[src/rtl/hilo_div_seq_pkg.sv]
// Purpose : shared types and constants for the HI/LO divide sequencer.
// Latency : n/a (declarations only).
// Backpressure: n/a.
package hilo_div_seq_pkg;

  // Default operand width; the HI/LO result is twice this wide.
  localparam int unsigned DivWidth = 32;

  localparam logic [DivWidth-1:0] ZeroWord = '0;

  // Levels on start_i as driven by EX.
  localparam logic DivStart = 1'b1;
  localparam logic DivStop  = 1'b0;

  typedef enum logic [1:0] {
    ST_IDLE = 2'b00,
    ST_ZERO = 2'b01,
    ST_RUN  = 2'b10,
    ST_DONE = 2'b11
  } div_state_e;

endpackage

[src/rtl/hilo_div_seq_div_step.sv]
// Purpose : one radix-2 restoring divide iteration on the {rem,quo} pair.
// Latency : combinational.
// Backpressure: none.
// Ports   : pair = {rem,quo} in, divisor = unsigned divisor magnitude,
//           pair_next = {rem,quo} after one shift/trial-subtract step.
module div_step #(
  parameter int unsigned WIDTH = 32
) (
  input  logic [2*WIDTH-1:0] pair,
  input  logic [WIDTH-1:0]   divisor,
  output logic [2*WIDTH-1:0] pair_next
);

  // After the left shift the upper WIDTH+1 bits are {rem, quo msb}.
  logic [WIDTH:0]   part;
  logic [WIDTH-1:0] quo_sh;
  // One extra bit so the borrow shows up as a sign bit.
  logic [WIDTH+1:0] trial;
  // rem < divisor holds on entry, so a committed difference fits in WIDTH
  // bits and its bit WIDTH is always zero.
  logic             unused_trial_msb;

  assign part             = pair[2*WIDTH-1:WIDTH-1];
  assign quo_sh           = {pair[WIDTH-2:0], 1'b0};
  assign trial            = {1'b0, part} - {2'b00, divisor};
  assign unused_trial_msb = trial[WIDTH];

  always_comb begin
    pair_next = {part[WIDTH-1:0], quo_sh};
    if (!trial[WIDTH+1]) begin
      pair_next = {trial[WIDTH-1:0], quo_sh[WIDTH-1:1], 1'b1};
    end
  end

endmodule

[src/rtl/hilo_div_seq.sv]
// Purpose : sequences DIV/DIVU into the HI/LO pair (remainder->HI, quotient->LO).
// Latency : WIDTH+1 cycles from the sampling edge to ready_o (2 for a zero divisor).
// Backpressure: stalls the pipeline while busy; holds DONE until EX drops start_i.
// Ports   : start_i/annul_i/signed_i/opdata1_i/opdata2_i from EX;
//           stallreq_o to the pipeline controller; ready_o, hi_o, lo_o,
//           hilo_we_o towards the MEM/WB HI/LO write port.
module hilo_div_seq
  import hilo_div_seq_pkg::*;
#(
  parameter int unsigned WIDTH = DivWidth
) (
  input  logic             clk,
  input  logic             rst_n,
  input  logic             start_i,
  input  logic             annul_i,
  input  logic             signed_i,
  input  logic [WIDTH-1:0] opdata1_i,
  input  logic [WIDTH-1:0] opdata2_i,
  output logic             stallreq_o,
  output logic             ready_o,
  output logic [WIDTH-1:0] hi_o,
  output logic [WIDTH-1:0] lo_o,
  output logic             hilo_we_o
);

  localparam int unsigned CntW = $clog2(WIDTH);

  div_state_e           state, state_d;
  logic [2*WIDTH-1:0]   pair;
  logic [2*WIDTH-1:0]   pair_next;
  logic [WIDTH-1:0]     divisor_q;
  logic [CntW-1:0]      cnt;
  logic                 neg_quo, neg_rem;
  logic                 first_done;

  logic                 go;
  logic                 div_zero;
  logic [WIDTH-1:0]     abs_a, abs_b;
  logic [WIDTH-1:0]     quo_fix, rem_fix;

  assign go       = (start_i == DivStart) && !annul_i;
  assign div_zero = (opdata2_i == '0);

  // The most negative value negates to itself, which read as unsigned is
  // exactly its magnitude, so no special case is needed.
  assign abs_a = (signed_i && opdata1_i[WIDTH-1]) ? -opdata1_i : opdata1_i;
  assign abs_b = (signed_i && opdata2_i[WIDTH-1]) ? -opdata2_i : opdata2_i;

  assign quo_fix = neg_quo ? -pair[WIDTH-1:0]       : pair[WIDTH-1:0];
  assign rem_fix = neg_rem ? -pair[2*WIDTH-1:WIDTH] : pair[2*WIDTH-1:WIDTH];

  div_step #(.WIDTH(WIDTH)) u_step (
    .pair      (pair),
    .divisor   (divisor_q),
    .pair_next (pair_next)
  );

  always_ff @(posedge clk or negedge rst_n) begin
    if (!rst_n) begin
      state <= ST_IDLE;
    end else begin
      state <= state_d;
    end
  end

  always_comb begin
    state_d    = state;
    stallreq_o = 1'b0;
    ready_o    = 1'b0;
    hilo_we_o  = 1'b0;
    hi_o       = '0;
    lo_o       = '0;
    case (state)
      ST_IDLE: begin
        stallreq_o = go;
        if (go) begin
          state_d = div_zero ? ST_ZERO : ST_RUN;
        end
      end
      ST_ZERO: begin
        stallreq_o = 1'b1;
        state_d    = annul_i ? ST_IDLE : ST_DONE;
      end
      ST_RUN: begin
        stallreq_o = 1'b1;
        if (annul_i) begin
          state_d = ST_IDLE;
        end else if (cnt == CntW'(WIDTH-1)) begin
          state_d = ST_DONE;
        end
      end
      ST_DONE: begin
        ready_o   = 1'b1;
        hilo_we_o = first_done;
        hi_o      = rem_fix;
        lo_o      = quo_fix;
        if (annul_i || start_i == DivStop) begin
          state_d = ST_IDLE;
        end
      end
      default: state_d = ST_IDLE;
    endcase
  end

  always_ff @(posedge clk or negedge rst_n) begin
    if (!rst_n) begin
      pair       <= '0;
      divisor_q  <= '0;
      cnt        <= '0;
      neg_quo    <= 1'b0;
      neg_rem    <= 1'b0;
      first_done <= 1'b0;
    end else begin
      // Write strobe is armed only on the edge that enters DONE.
      first_done <= (state_d == ST_DONE) && (state != ST_DONE);
      case (state)
        ST_IDLE: begin
          if (go) begin
            cnt <= '0;
            if (div_zero) begin
              pair    <= '0;
              neg_quo <= 1'b0;
              neg_rem <= 1'b0;
            end else begin
              pair      <= {{WIDTH{1'b0}}, abs_a};
              divisor_q <= abs_b;
              neg_quo   <= signed_i && (opdata1_i[WIDTH-1] ^ opdata2_i[WIDTH-1]);
              neg_rem   <= signed_i && opdata1_i[WIDTH-1];
            end
          end
        end
        ST_RUN: begin
          pair <= pair_next;
          cnt  <= cnt + 1'b1;
        end
        default: ;
      endcase
    end
  end

endmodule

[config.mk]
export PLATFORM = ihp-sg13g2
export DESIGN_NAME = hilo_div_seq
export DESIGN_NICKNAME = d
export VERILOG_FILES = /design/src/rtl/hilo_div_seq_pkg.sv /design/src/rtl/hilo_div_seq_div_step.sv /design/src/rtl/hilo_div_seq.sv
export SDC_FILE = /design/constraint.sdc
export NUM_CORES = 1
export LEC_CHECK = 0
export BUFFER_PORTS_ARGS = -buffer_cell sg13g2_buf_4
export CAP_MARGIN = 20
export CELL_PAD_IN_SITES_DETAIL_PLACEMENT = 1
export CELL_PAD_IN_SITES_GLOBAL_PLACEMENT = 2
export CORE_ASPECT_RATIO = 0.75
export CORE_MARGIN = 25
export CORE_UTILIZATION = 35
export DETAILED_ROUTE_END_ITERATION = 7
export MAX_ROUTING_LAYER = Metal4
export PLACE_DENSITY = 0.87
export SLEW_MARGIN = 15
export SYNTH_ARGS = -nofsm -noshare
export SYNTH_HDL_FRONTEND = slang
export SYNTH_SLANG_ARGS = --single-unit
[constraint.sdc]
create_clock -name clk -period 2.8 [get_ports clk]
set_input_delay 0.56 -clock clk [delete_from_list [all_inputs] [get_ports clk]]
set_output_delay 0.56 -clock clk [all_outputs]
set_load 0.01 [all_outputs]
After elaboration in Yosys (flattened, before gate mapping)

Index checks and enable logic that the tools add are counted.

Output and inout bits: 67
Register bits after elaboration: 106
Bits of input ports: 69

Bitwise logic cells: 3
Multiplexer cells: 24
Equality and inequality tests: 7
Reduce and logical (&&, ||, !) cells: 14
Add/subtract/negate cells: 6

Operators by type and width:

| operator                                                               | count |
|---|---|
| 32-bit two-way mux                                                     | 7 |
| 64-bit two-way mux                                                     | 2 |
| 32-bit negation                                                        | 4 |
| 64-bit one-hot mux with 2 select lines                                 | 1 |
| 33-bit by 32-bit subtractor with 34-bit output                         | 1 |
| 32-bit logical NOT                                                     | 1 |
| 2-bit two-way mux                                                      | 6 |
| 5-bit one-hot mux with 2 select lines                                  | 1 |
| 2-bit one-hot mux with 4 select lines                                  | 1 |
| 2-bit equality test (second input constant)                            | 3 |
| 5-bit by 1-bit adder with 5-bit output (second input constant)         | 1 |
| 5-bit equality test (second input constant)                            | 1 |
| 1-bit logical AND                                                      | 5 |
| 5-bit two-way mux                                                      | 1 |
| 1-bit two-way mux                                                      | 4 |
| 2-bit != test (second input constant)                                  | 2 |
| 2-bit AND reduction                                                    | 2 |
| 3-bit AND reduction                                                    | 1 |
| 2-bit by 1-bit equality test with 1-bit output (second input constant) | 1 |
| 2-bit logical NOT                                                      | 1 |
| 1-bit inverter                                                         | 2 |
| 1-bit one-hot mux with 2 select lines                                  | 1 |
| 2-bit nonzero test                                                     | 1 |
| 2-bit OR reduction                                                     | 1 |
| other kinds (3)                                                        | 3 |

Depth between registers and ports, before layout

Gate-level depths: netlist of the first run.

Depth in word-level cells: 6
Depth in mapped cells: 16

Hierarchy

A second synthesis of the first run with hierarchy kept.

Cell total of the unflattened synthesis: 1231
Area, all modules: 16330.6 µm²

By module, submodules not included:

| module       | instances | cells an instance | area an instance (µm²) |
|---|---|---|---|
| hilo_div_seq | 1         | 863               | 12676.6 |
| div_step     | 1         | 368               | 3654.1 |

Worst setup path before layout of the first run

No wires, ideal clock.

Path kind: flip-flop to output port
Start: register pair[33]
End: output port hi_o[31]
Setup slack: 0.232 ns
Stages on the path, launching flop included: 15
Arrival time: 2.008 ns
Path through: dfrbpq_1 buf_16 or4_1 buf_4 nor4_2 nand3_1 or4_2 nand2b_2 nor4_2 and2_2 and2_2 nand2b_2 o21ai_1 xor2_1 nor2_1

Longest elaborated chain between the ends: 3

RTL lines:

| element                  | RTL line            | text |
|---|---|---|
| start: declaration       | hilo_div_seq.sv:29  | `logic [2*WIDTH-1:0] pair;` |
| start signal: assignment | hilo_div_seq.sv:125 | `pair <= {{WIDTH{1'b0}}, abs_a};` |
| start signal: assignment | hilo_div_seq.sv:133 | `pair <= pair_next;` |
| 32-bit negation          | hilo_div_seq.sv:50  | `assign rem_fix = neg_rem ? -pair[2*WIDTH-1:WIDTH] : pair[2*WIDTH-1:WIDTH];` |
| 32-bit two-way mux       | hilo_div_seq.sv:50  |  |
| 32-bit two-way mux       | hilo_div_seq.sv:73  | `case (state)` |
| end: declaration         | hilo_div_seq.sv:21  | `output logic [WIDTH-1:0] hi_o,` |

Every way passes these cells.

Final worst setup path of the first run

Ends and elaborated chain as after synthesis.

==> impl_results.md, run 1 <==
* Hold crit path type: reg2reg
* R2R Path Start: pair[36]
* Clock input transition at the sequential cells of the worst setup and hold paths at 0.03 ns
* Final hold slack at 0.293 ns
* Min setup slack post-route at -0.176 ns
* CP peak stage delay at 0.24 ns
* Switching part of the total power at 34.1%
* Row count at 50
* WP buf/inv at 3
* First drt pass iteration count at 4
* Placed Cells incl. Taps at 1,412
* Synth warn at 1
* Final hold violation count at 0
* CTS tree: built
* Routed length per instance at 29.9 um
* Distinct cells, synth at 41
* Sequential share of the synthesized area at 30.5%
* Vias in the first global route at 9,814
* Psw at 2.50 mW
* Hold Buf Count CTS at 0
* First-pass GRT wire length at 68,100 um
* Period utilization at 106%
* Sequential share of power at 40.2%
* Max-cap violations at 0
* Die width at 305 um
* Finished Layout Cells at 1,480
* Placer Congestion at 0.626
* Max VDD drop at 10,100 uV
* Gate power share at 41.7%
* Via Count at 9,178
* Max-fanout violation count at 1
* Slew HR at 85.7%
* Initial Utilization at 35.5%
* Die Footprint at 73,500 sq um
* Slowest CP cell: or4_1
* Fmax at 336 MHz
* Dpl hpwl at 35,700 um
* Syn_area_per_cell at 13.4 sq um
* Slew @ Worst Pin at 0.360 ns
* Detailed Route WL at 44,200 um
* Gate count of the mapped netlist at 1,269
* Synthesized Nets at 1,338
* CP endpoint kind: output pin
* Ports at 136
* Data arrival at the endpoint of the critical path at 2.42 ns
* Metal4 wire length at 846 um
* Clk sinks at 106
* Critical path, cell by cell: or4_1 -> nor4_2 -> buf_1 -> nand3_1 -> buf_2 -> or4_2 -> nand2b_2 -> nor4_2 -> and2_2 -> and2_2 -> nand2b_2 -> o21ai_1 -> xor2_1 -> nor2_1 -> buf_4
* P&R area growth vs syn at 15.6%
* Worst Setup SP: pair[33]
* CP Class: reg2out
* Violated checks: fanout limit, setup timing
* Critical Path RT at 2.24 ns
* Layout Nets at 1,545
* Num CTS Buffers at 17
* DRT iter0 DRCs at 421
* PortBufs at 135
* CTS H-tree lvls at 4
* Metal2 WL at 23,400 um
* Deepest clock path buffer count at 2
* Largest net degree at the start of global routing at 17
* Cell area power density at 371 nW/um^2
* # setup viols final at 12
* Std-Cell Core Area at 48,000 sq um
* Clk pwr share at 18.1%
* Share of cells above drive strength 1 at 15.7%
* Total grt overflow at 0
* Number of inserted diodes at 0
* Worst Hold Launch: cnt[3]
* Gr usage total at 10.8%
* Clock skew at 0.00310 ns
* Outcome: finished with violations
* Well Taps at 0
* Leak pwr at 1750 nW
* Post-synthesis sequential element count at 106
* Final ANT Viol Nets at 0
* Clock Tree Root: buf_8
* Drt via density at 6.20
* Post-layout min period at 2.98 ns
* Final Power at 7.32 mW
* Routed length on Metal3 at 19,900 um
* CP Launch Type: flip-flop
* Int Pwr at 4.82 mW
* DRC errors left at 0
* Worst skew pair latency at 0.30 ns
* Die Y at 241 um
* Crit path max fanout at 2
* Initial antenna violation count at 0
* RSZ-0062 raised after global routing: yes
* Netlist Area Pre-Place at 17,000 sq um
* Largest delay share family, worst path: simple AND/OR/NAND/NOR gates
* Slew Limit Fails at 0
cells in the final DEF (no fill, tap or decap), drive strengths merged, types with 17 or more instances in the layout:
cell and count:
nand3 32, xnor2 95, buf 315, a22oi 38, a21oi 63, nor2 166
o21ai 156, nor3 27, inv 72, nand2b 51, nand2 126, or2 17
nor2b 21, nor4 24, xor2 80, dfrbpq 106, and2 18
metal layers:
layer	GRT usage (%)	vias to the layer above	part of all wire, %
Metal1	-	4711	-
Metal2	18.9	4330	53
Metal3	12.9	137	45
Metal4	0.0643	0	1.9
Metal5	-	-	0
cells in the mapped netlist, drive strengths merged:
library cell  instances  share of area, %
or4                   4              0.35
nand3b                9              0.67
o21ai               156               8.3
nand4                13              0.83
and3                  5              0.37
nand3                32               1.7
nor2b                21               1.1
buf                 110               8.9
dfrbpq              106                30
a21oi                63               3.5
nor2                166               7.1
a21o                 11              0.82
a22oi                38               2.4
and4                  7              0.60
nor4                 24               2.0
nand2               126               5.4
nor3                 27               1.6
nand2b               51               2.8
xnor2                95               8.1
or3                  12              0.93
inv                  66               2.1
mux2                  3              0.32
xor2                 80               6.8
a221oi                9              0.77
or2                  17              0.94
and2                 18              0.98
metrics by stage:
stage | utilization, % | setup TNS, ns | worst slack [ns] | cell area (sq um)
global route | 41.1 | -4.14 | -0.391 | 19700
global placement | 38.4 | 0 | 0.127 | 18400
floorplan | - | 0 | 0.232 | 17000
detailed placement | 38.4 | -0.608 | -0.112 | 18400
CTS | 40.8 | -0.207 | -0.107 | 19600
finish | 41.1 | -0.793 | -0.176 | 19700
power groups by stage:
stage / combinational (mW) / sequential [mW] / clock [mW]
2_1_floorplan: 2.35 / 2.75 / 0
3_3_place_gp: 2.60 / 2.94 / 0
3_5_place_dp: 2.67 / 2.96 / 0
4_1_cts: 2.91 / 2.94 / 1.34
5_1_grt: 3.37 / 2.99 / 1.39
6_report: 3.05 / 2.94 / 1.33
state kept, by name, summed over array words and instances, names as in the netlist:
name / count
cnt: 5
divisor_q: 32
first_done: 1
neg_quo: 1
neg_rem: 1
pair: 64
state: 2
what timing repair did:
item / in CTS / in global routing
setup buffers: 44 / 19
resized for setup: 9 / 28
endpoints found under the setup margin: 17 / 27
pin swaps: 17 / 24
hold endpoints to repair: 0 / 0
logic make-up after synthesis:
logic type      Yosys count  synth area share [%]
flops                   106                  30.5
simple gates            532                  27.4
compound gates          277                  15.9
xor+xnor                175                  14.9
buf+inv                 176                  11.0
mux                       3                 0.319
final timing paths:
check,to,slack (ns),cells past startpoint
setup / recovery,hi_o[31],-0.18,15
hold / removal,cnt[3],0.29,1
setup reg to reg,pair[56],0.22,14
hold reg to reg,cnt[3],0.29,1
max in group asynchronous,pair[29],1.56,4
min in group asynchronous,pair[2],0.46,1
final cells by class:
type                       instances  area (sq um)
timing repair buffer             298          3290
fill                            3501         28300
sequential                       106          5200
clock buffer                      17           749
inverter                          66           361
clock inverter                     6          32.7
multi-input combinational        987         10100
(Power assumes the default switching activity.)
==> run 2: changes to the inputs <==
--- a/config.mk
+++ b/config.mk
@@ -13,6 +13,7 @@
 export CORE_MARGIN = 25
 export CORE_UTILIZATION = 35
 export DETAILED_ROUTE_END_ITERATION = 7
+export GPL_TIMING_DRIVEN = 0
 export MAX_ROUTING_LAYER = Metal4
 export PLACE_DENSITY = 0.87
 export SLEW_MARGIN = 15
==> run 2 against run 1 <==
  * The run still ends with fanout limit, setup timing unresolved
  * Sequential share of layout area down 1.7 points
  * Clock skew is 0.0019 ns higher
  * Highest routed layer unchanged
  * Largest power group unchanged
  * First-iteration DRC count up 9.0%
  * Worst setup slack got worse by 0.084 ns
  * Critical path depth unchanged
==> impl_results.md, run 2 (same netlist as run 1, synthesis figures left out) <==
* Slew HR at 84.6% (-1.0 points)
* Placer Congestion at 0.628 (+0.32%)
* CP peak stage delay at 0.23 ns (about the same)
* Outcome: finished with violations
* Slowest CP cell: or4_2
* Setup TNS at -1.13 ns (-0.335 ns)
* Critical path, cell by cell: buf_16 -> or4_1 -> nor4_2 -> nand3_1 -> buf_4 -> or4_2 -> nand2b_2 -> nor4_2 -> and2_2 -> and2_2 -> nand2b_2 -> o21ai_1 -> xor2_1 -> nor2_2 -> buf_8
* Ports at 136 (unchanged)
* First-pass GRT wire length at 75,900 um (+11%)
* Final Power at 7.60 mW (+3.9%)
* Total grt overflow at 0 (unchanged)
* Row count at 50 (unchanged)
* Largest delay share family, worst path: simple AND/OR/NAND/NOR gates
* RSZ-0062 raised after global routing: yes
* Levels on crit path at 15 (unchanged)
* Deepest clock path buffer count at 2 (unchanged)
* Largest net degree at the start of global routing at 17 (unchanged)
* Crit path max fanout at 4 (+2)
* Most common cell after layout, fill and taps aside: buf_1
* Cell area power density at 361 nW/um^2 (-2.8%)
* Min setup slack post-route at -0.260 ns (-0.0838 ns)
* WP buf/inv at 3 (unchanged)
* Worst skew pair latency at 0.31 ns (about the same)
* Regs by FF count: pair (64), divisor_q (32), cnt (5)
* Routed length per instance at 33.1 um (+11%)
* Post-layout min period at 3.06 ns (+0.0838 ns)
* Final ANT Viol Nets at 0 (unchanged)
* Well Taps at 0 (unchanged)
* DRT iter0 DRCs at 459 (+9.0%)
* Violated checks: fanout limit, setup timing
* Die Y at 241 um (unchanged)
* Dpl hpwl at 41,700 um (+17%)
* CP Launch Type: flip-flop
* Max VDD drop at 8960 uV (-11%)
* Clock skew at 0.00499 ns (+0.00189 ns)
* Slew Limit Fails at 0 (unchanged)
* CP Class: reg2out
* Die Footprint at 73,500 sq um (unchanged)
* First drt pass iteration count at 4 (unchanged)
* Data arrival at the endpoint of the critical path at 2.50 ns (+0.08 ns)
* Via Count at 9,584 (+4.4%)
* Hold endpoint: cnt[3]
* Hold crit path type: reg2reg
* Max-fanout violation count at 1 (unchanged)
* Max-cap violations at 0 (unchanged)
* Initial antenna violation count at 0 (unchanged)
* Most frequent cells in the layout: 180 x buf_1, 156 x o21ai_1, 149 x nor2_1
* Slew @ Worst Pin at 0.385 ns (+0.0252 ns)
* Vias in the first global route at 10,100 (+2.9%)
* CTS tree: built
* Fill cell count at 3,478 (-0.66%)
* Most flops, register: pair
* Worst hold stages at 1 (unchanged)
* R2R Path Start: pair[33]
* Initial Utilization at 35.5% (unchanged)
* Critical Path RT at 2.24 ns (about the same)
* Final hold violation count at 0 (unchanged)
* Num CTS Buffers at 17 (unchanged)
* Max reg flops at 64 (unchanged)
* Gr usage total at 12.5% (+1.7 points)
* Final hold slack at 0.306 ns (+0.0123 ns)
* Detailed Route WL at 51,800 um (+17%)
* Std-Cell Core Area at 48,000 sq um (unchanged)
* DRC errors left at 0 (unchanged)
* Die width at 305 um (unchanged)
* Number of inserted diodes at 0 (unchanged)
* Reg2Reg Depth at 20 (+6)
* Leak pwr at 1670 nW (-4.1%)
* Share of cells above drive strength 1 at 18.6% (+2.9 points)
* # setup viols final at 14 (+2)
* PortBufs at 133 (-1.5%)
* Worst Hold Launch: cnt[3]
* P&R area growth vs syn at 23.5%
* Fmax at 327 MHz (-2.7%)
* CP endpoint kind: output pin
* Critical R2R Capture: pair[56]
* Clk sinks at 106 (unchanged)
* Clock input transition at the sequential cells of the worst setup and hold paths at 0.03 ns (about the same)
* Clock Tree Root: buf_8
* CTS H-tree lvls at 4 (unchanged)
* Period utilization at 109% (+3.0 points)
* Flop-to-flop setup slack at 0.07 ns (-0.15 ns)
* Drt via density at 6.13 (-1.1%)
* Setup WS pre-CTS at -1.06 ns (-0.949 ns)
* Layout Nets at 1,628 (+5.4%)
-- run 2: cell types whose count changed in the layout (fill, tap and decap cells not counted), sizes merged --
cell and change:
buf +83
-- run 2: power by group --
part	switching (mW)	internal, mW	total [mW]
Combinational	1.86	1.59	3.44
Clock	0.492	0.863	1.36
Sequential	0.211	2.59	2.80
Total	2.56	5.04	7.60
-- run 2: stage by stage --
step	instance area, sq um	cells	utilization, %
after floorplan	17000	1269	-
after global placement	19000	1402	39.5
after detailed placement	19500	1480	40.7
after CTS	20700	1540	43.2
after global routing	21000	1563	43.9
final	21000	1563	43.9
-- run 2: worst reg2reg max path: cells and delay by family (launching register included) --
| family | cells | stage delay, ns |
|---|---|---|
| AO/OA/AOI/OAI | 6 | 0.84 |
| buffers and inverters | 8 | 0.83 |
| AND/OR/NAND/NOR | 6 | 0.76 |
| flip-flops | 1 | 0.20 |
-- run 2: routing by layer --
layer   global-route usage [%]  vias to the layer above  part of all wire, %  wire [um]
Metal5                       -                        -                    0          0
Metal4                   0.409                        0                  2.6       1360
Metal3                    15.4                      169                   47      24200
Metal2                    20.9                     4538                   51      26200
Metal1                       -                     4877                    -          -
-- run 2: final cells by class --
cell class	count	area, sq um	area share, %
Multi-Input combinational cell	987	10100	48.0
Inverter	66	359	1.71
Clock inverter	6	32.7	0.155
Buffer	100	1320	6.27
Timing Repair Buffer	281	3270	15.5
Sequential cell	106	5210	24.7
Clock buffer	17	749	3.56
-- run 2: how the worst max path moves through the flow --
stage / slack [ns] / end / start
5_1_grt: -0.43 / hi_o[31] / pair[33]
2_1_floorplan: 0.23 / hi_o[31] / pair[33]
3_5_place_dp: -1.06 / divisor_q[3] / opdata2_i[0]
4_1_cts: -0.25 / hi_o[31] / pair[35]
3_3_place_gp: -0.41 / hi_o[31] / pair[33]
6_report: -0.26 / hi_o[31] / pair[33]
-- run 2: repair_timing --
action | in CTS | in global routing
endpoints found under the setup margin | 106 | 95
setup buffers | 44 | 42
resized for setup | 42 | 39
hold buffers | 0 | 0
pin swaps | 28 | 40
==> run 3: changes to the inputs <==
--- a/config.mk
+++ b/config.mk
@@ -16,6 +16,7 @@
 export GPL_TIMING_DRIVEN = 0
 export MAX_ROUTING_LAYER = Metal4
 export PLACE_DENSITY = 0.87
+export SKIP_LAST_GASP = 1
 export SLEW_MARGIN = 15
 export SYNTH_ARGS = -nofsm -noshare
 export SYNTH_HDL_FRONTEND = slang
==> run 3 against run 2 <==
  * Hold slack improved by 0.0030 ns
  * The run still ends with fanout limit, setup timing unresolved
  * Design area about the same
  * Sequential share of layout area about the same
  * Clock skew increased by 0.00091 ns
  * First-iteration DRC count increased by 2.6%
  * Combinational power about the same
  * Cell count unchanged
  * Sequential cell count unchanged
  * Non-clock buffer count unchanged
==> impl_results.md, run 3 (same netlist as run 1, synthesis figures left out) <==
* Row count at 50 (unchanged)
* Switching part of the total power at 33.7% (about the same)
* Total grt overflow at 0 (unchanged)
* Die width at 305 um (unchanged)
* Final ANT Viol Nets at 0 (unchanged)
* CP Launch Type: flip-flop
* # setup viols final at 14 (unchanged)
* Slew HR at 84.6% (about the same)
* Number of inserted diodes at 0 (unchanged)
* Setup TNS at -1.16 ns (-0.0350 ns)
* Well Taps at 0 (unchanged)
* Slew @ Worst Pin at 0.387 ns (+0.00200 ns)
* Share of cells above drive strength 1 at 18.6% (-0.064 points)
* Max reg flops at 64 (unchanged)
* CP endpoint kind: output pin
* Min setup slack post-route at -0.268 ns (-0.00759 ns)
* Data arrival at the endpoint of the critical path at 2.51 ns (about the same)
* CTS tree: built
* Most flops, register: pair
* CP peak stage delay at 0.23 ns (about the same)
* First-pass GRT wire length at 75,800 um (-0.12%)
* Max-fanout violation count at 1 (unchanged)
* Setup WS pre-CTS at -1.06 ns (unchanged)
* Layout Nets at 1,628 (unchanged)
* Ports at 136 (unchanged)
* Routed length per instance at 33.1 um (about the same)
* PortBufs at 133 (unchanged)
* Clock input transition at the sequential cells of the worst setup and hold paths at 0.03 ns (about the same)
* Detailed Route WL at 51,700 um (about the same)
* Gr usage total at 12.5% (about the same)
* Clock skew at 0.00590 ns (+0.000910 ns)
* Most common cell after layout, fill and taps aside: buf_1
* Die Y at 241 um (unchanged)
* Sequential share of power at 36.9% (about the same)
* Cell area power density at 361 nW/um^2 (about the same)
* Crit path max fanout at 4 (unchanged)
* Clk pwr share at 17.8% (about the same)
* Largest net degree at the start of global routing at 17 (unchanged)
* DRC errors left at 0 (unchanged)
* CP Class: reg2out
* Placed cell areas at 19,500 sq um (unchanged)
* Dpl hpwl at 41,700 um (unchanged)
* Deepest clock path buffer count at 2 (unchanged)
* Clock Tree Root: buf_8
* Final hold violation count at 0 (unchanged)
* Leak pwr at 1670 nW (about the same)
* Metal4 wire length at 1530 um (+12%)
* Num CTS Buffers at 17 (unchanged)
* Slowest CP cell: or4_2
* Routed length on Metal3 at 24,200 um (+0.13%)
* Max VDD drop at 8960 uV (about the same)
* DRT iter0 DRCs at 471 (+2.6%)
* First drt pass iteration count at 5 (+1)
* Fill cell count at 3,479 (+0.029%)
* Slew Limit Fails at 0 (unchanged)
* Finished Layout Cells at 1,563 (unchanged)
* Gate power share at 45.3% (about the same)
* Std-Cell Core Area at 48,000 sq um (unchanged)
* Max-cap violations at 0 (unchanged)
* CTS H-tree lvls at 4 (unchanged)
* Placer Congestion at 0.628 (unchanged)
* Final Power at 7.60 mW (about the same)
* Worst skew pair latency at 0.31 ns (about the same)
* Placed Cells incl. Taps at 1,480 (unchanged)
* Hold crit path type: reg2reg
* Regs by FF count: pair (64), divisor_q (32), cnt (5)
* Period utilization at 110% (+0.27 points)
* Violated checks: fanout limit, setup timing
* Int Pwr at 5.04 mW (about the same)
* Initial Utilization at 35.5% (unchanged)
* WP buf/inv at 3 (unchanged)
* Psw at 2.56 mW (about the same)
* Largest delay share family, worst path: simple AND/OR/NAND/NOR gates
* P&R area growth vs syn at 23.4% (about the same)
* RSZ-0062 raised after global routing: yes
* Most frequent cells in the layout: 180 x buf_1, 156 x o21ai_1, 149 x nor2_1
* Critical Path RT at 2.24 ns (about the same)
* Initial antenna violation count at 0 (unchanged)
* Vias in the first global route at 10,100 (-0.16%)
* Post-layout instance area at 21,000 sq um (about the same)
* Clk sinks at 106 (unchanged)
* Fmax at 326 MHz (-0.25%)
* Metal2 WL at 26,000 um (-0.85%)
* Outcome: finished with violations
* Via Count at 9,565 (-0.20%)
* Die Footprint at 73,500 sq um (unchanged)
* Drt via density at 6.12 (-0.20%)
* Post-layout min period at 3.07 ns (+0.00759 ns)
* Hold Buf Count CTS at 0 (unchanged)
* Critical path, cell by cell: buf_16 -> or4_1 -> nor4_2 -> nand3_1 -> buf_4 -> or4_2 -> nand2b_2 -> nor4_2 -> and2_2 -> and2_2 -> nand2b_2 -> o21ai_1 -> xor2_1 -> nor2_2 -> buf_8
-- run 3: cell types whose count changed in the layout (fill, tap and decap cells not counted) --
cell	before	now
nand2_1	119	120
buf_8	41	40
nand2_2	7	6
buf_4	141	142
-- run 3: power by group through the flow --
stage	Clock, mW	Sequential (mW)	Combinational, mW
after floorplan	0	2.75	2.35
after global placement	0	2.79	2.96
after detailed placement	0	2.81	3.10
after CTS	1.36	2.80	3.30
after global routing	1.41	2.83	3.73
final	1.36	2.80	3.44
-- run 3: area by class of cell --
class	instances	area (sq um)	share of cell area, %
buffer	100	1320	6.27
clock buffer	17	749	3.56
clock inverter	6	32.7	0.155
inverter	66	359	1.71
multi-input combinational	987	10100	48.1
sequential	106	5210	24.7
timing repair buffer	281	3260	15.5
-- run 3: routing by layer --
metal	vias to the layer above	global-route usage, %	share of wire (%)
Metal4	0	0.409	2.9
Metal5	-	-	0
Metal1	4879	-	-
Metal3	167	15.4	47
Metal2	4519	20.9	50
-- run 3: final timing paths --
kind                       startpoint       end  slack [ns]  depth (start not counted)
setup / recovery             pair[33]  hi_o[31]       -0.27                         15
hold / removal                 cnt[3]    cnt[3]        0.31                          1
setup reg to reg             pair[33]  pair[52]        0.07                         20
hold reg to reg                cnt[3]    cnt[3]        0.31                          1
max in group asynchronous       rst_n  pair[25]        0.99                          6
min in group asynchronous       rst_n  pair[58]        0.63                          2
-- run 3: metrics by stage --
step | utilization [%] | hold slack (ns)
floorplan | - | 0.271
global placement | 39.5 | 0.288
detailed placement | 40.7 | 0.291
CTS | 43.2 | 0.302
global route | 43.8 | 0.319
finish | 43.8 | 0.309
-- run 3: what timing repair did --
| action | 4_1_cts | 5_1_grt |
|---|---|---|
| resized for setup | 38 | 41 |
| setup endpoints to repair | 106 | 95 |
| pin swaps | 28 | 40 |
| setup buffers | 44 | 42 |
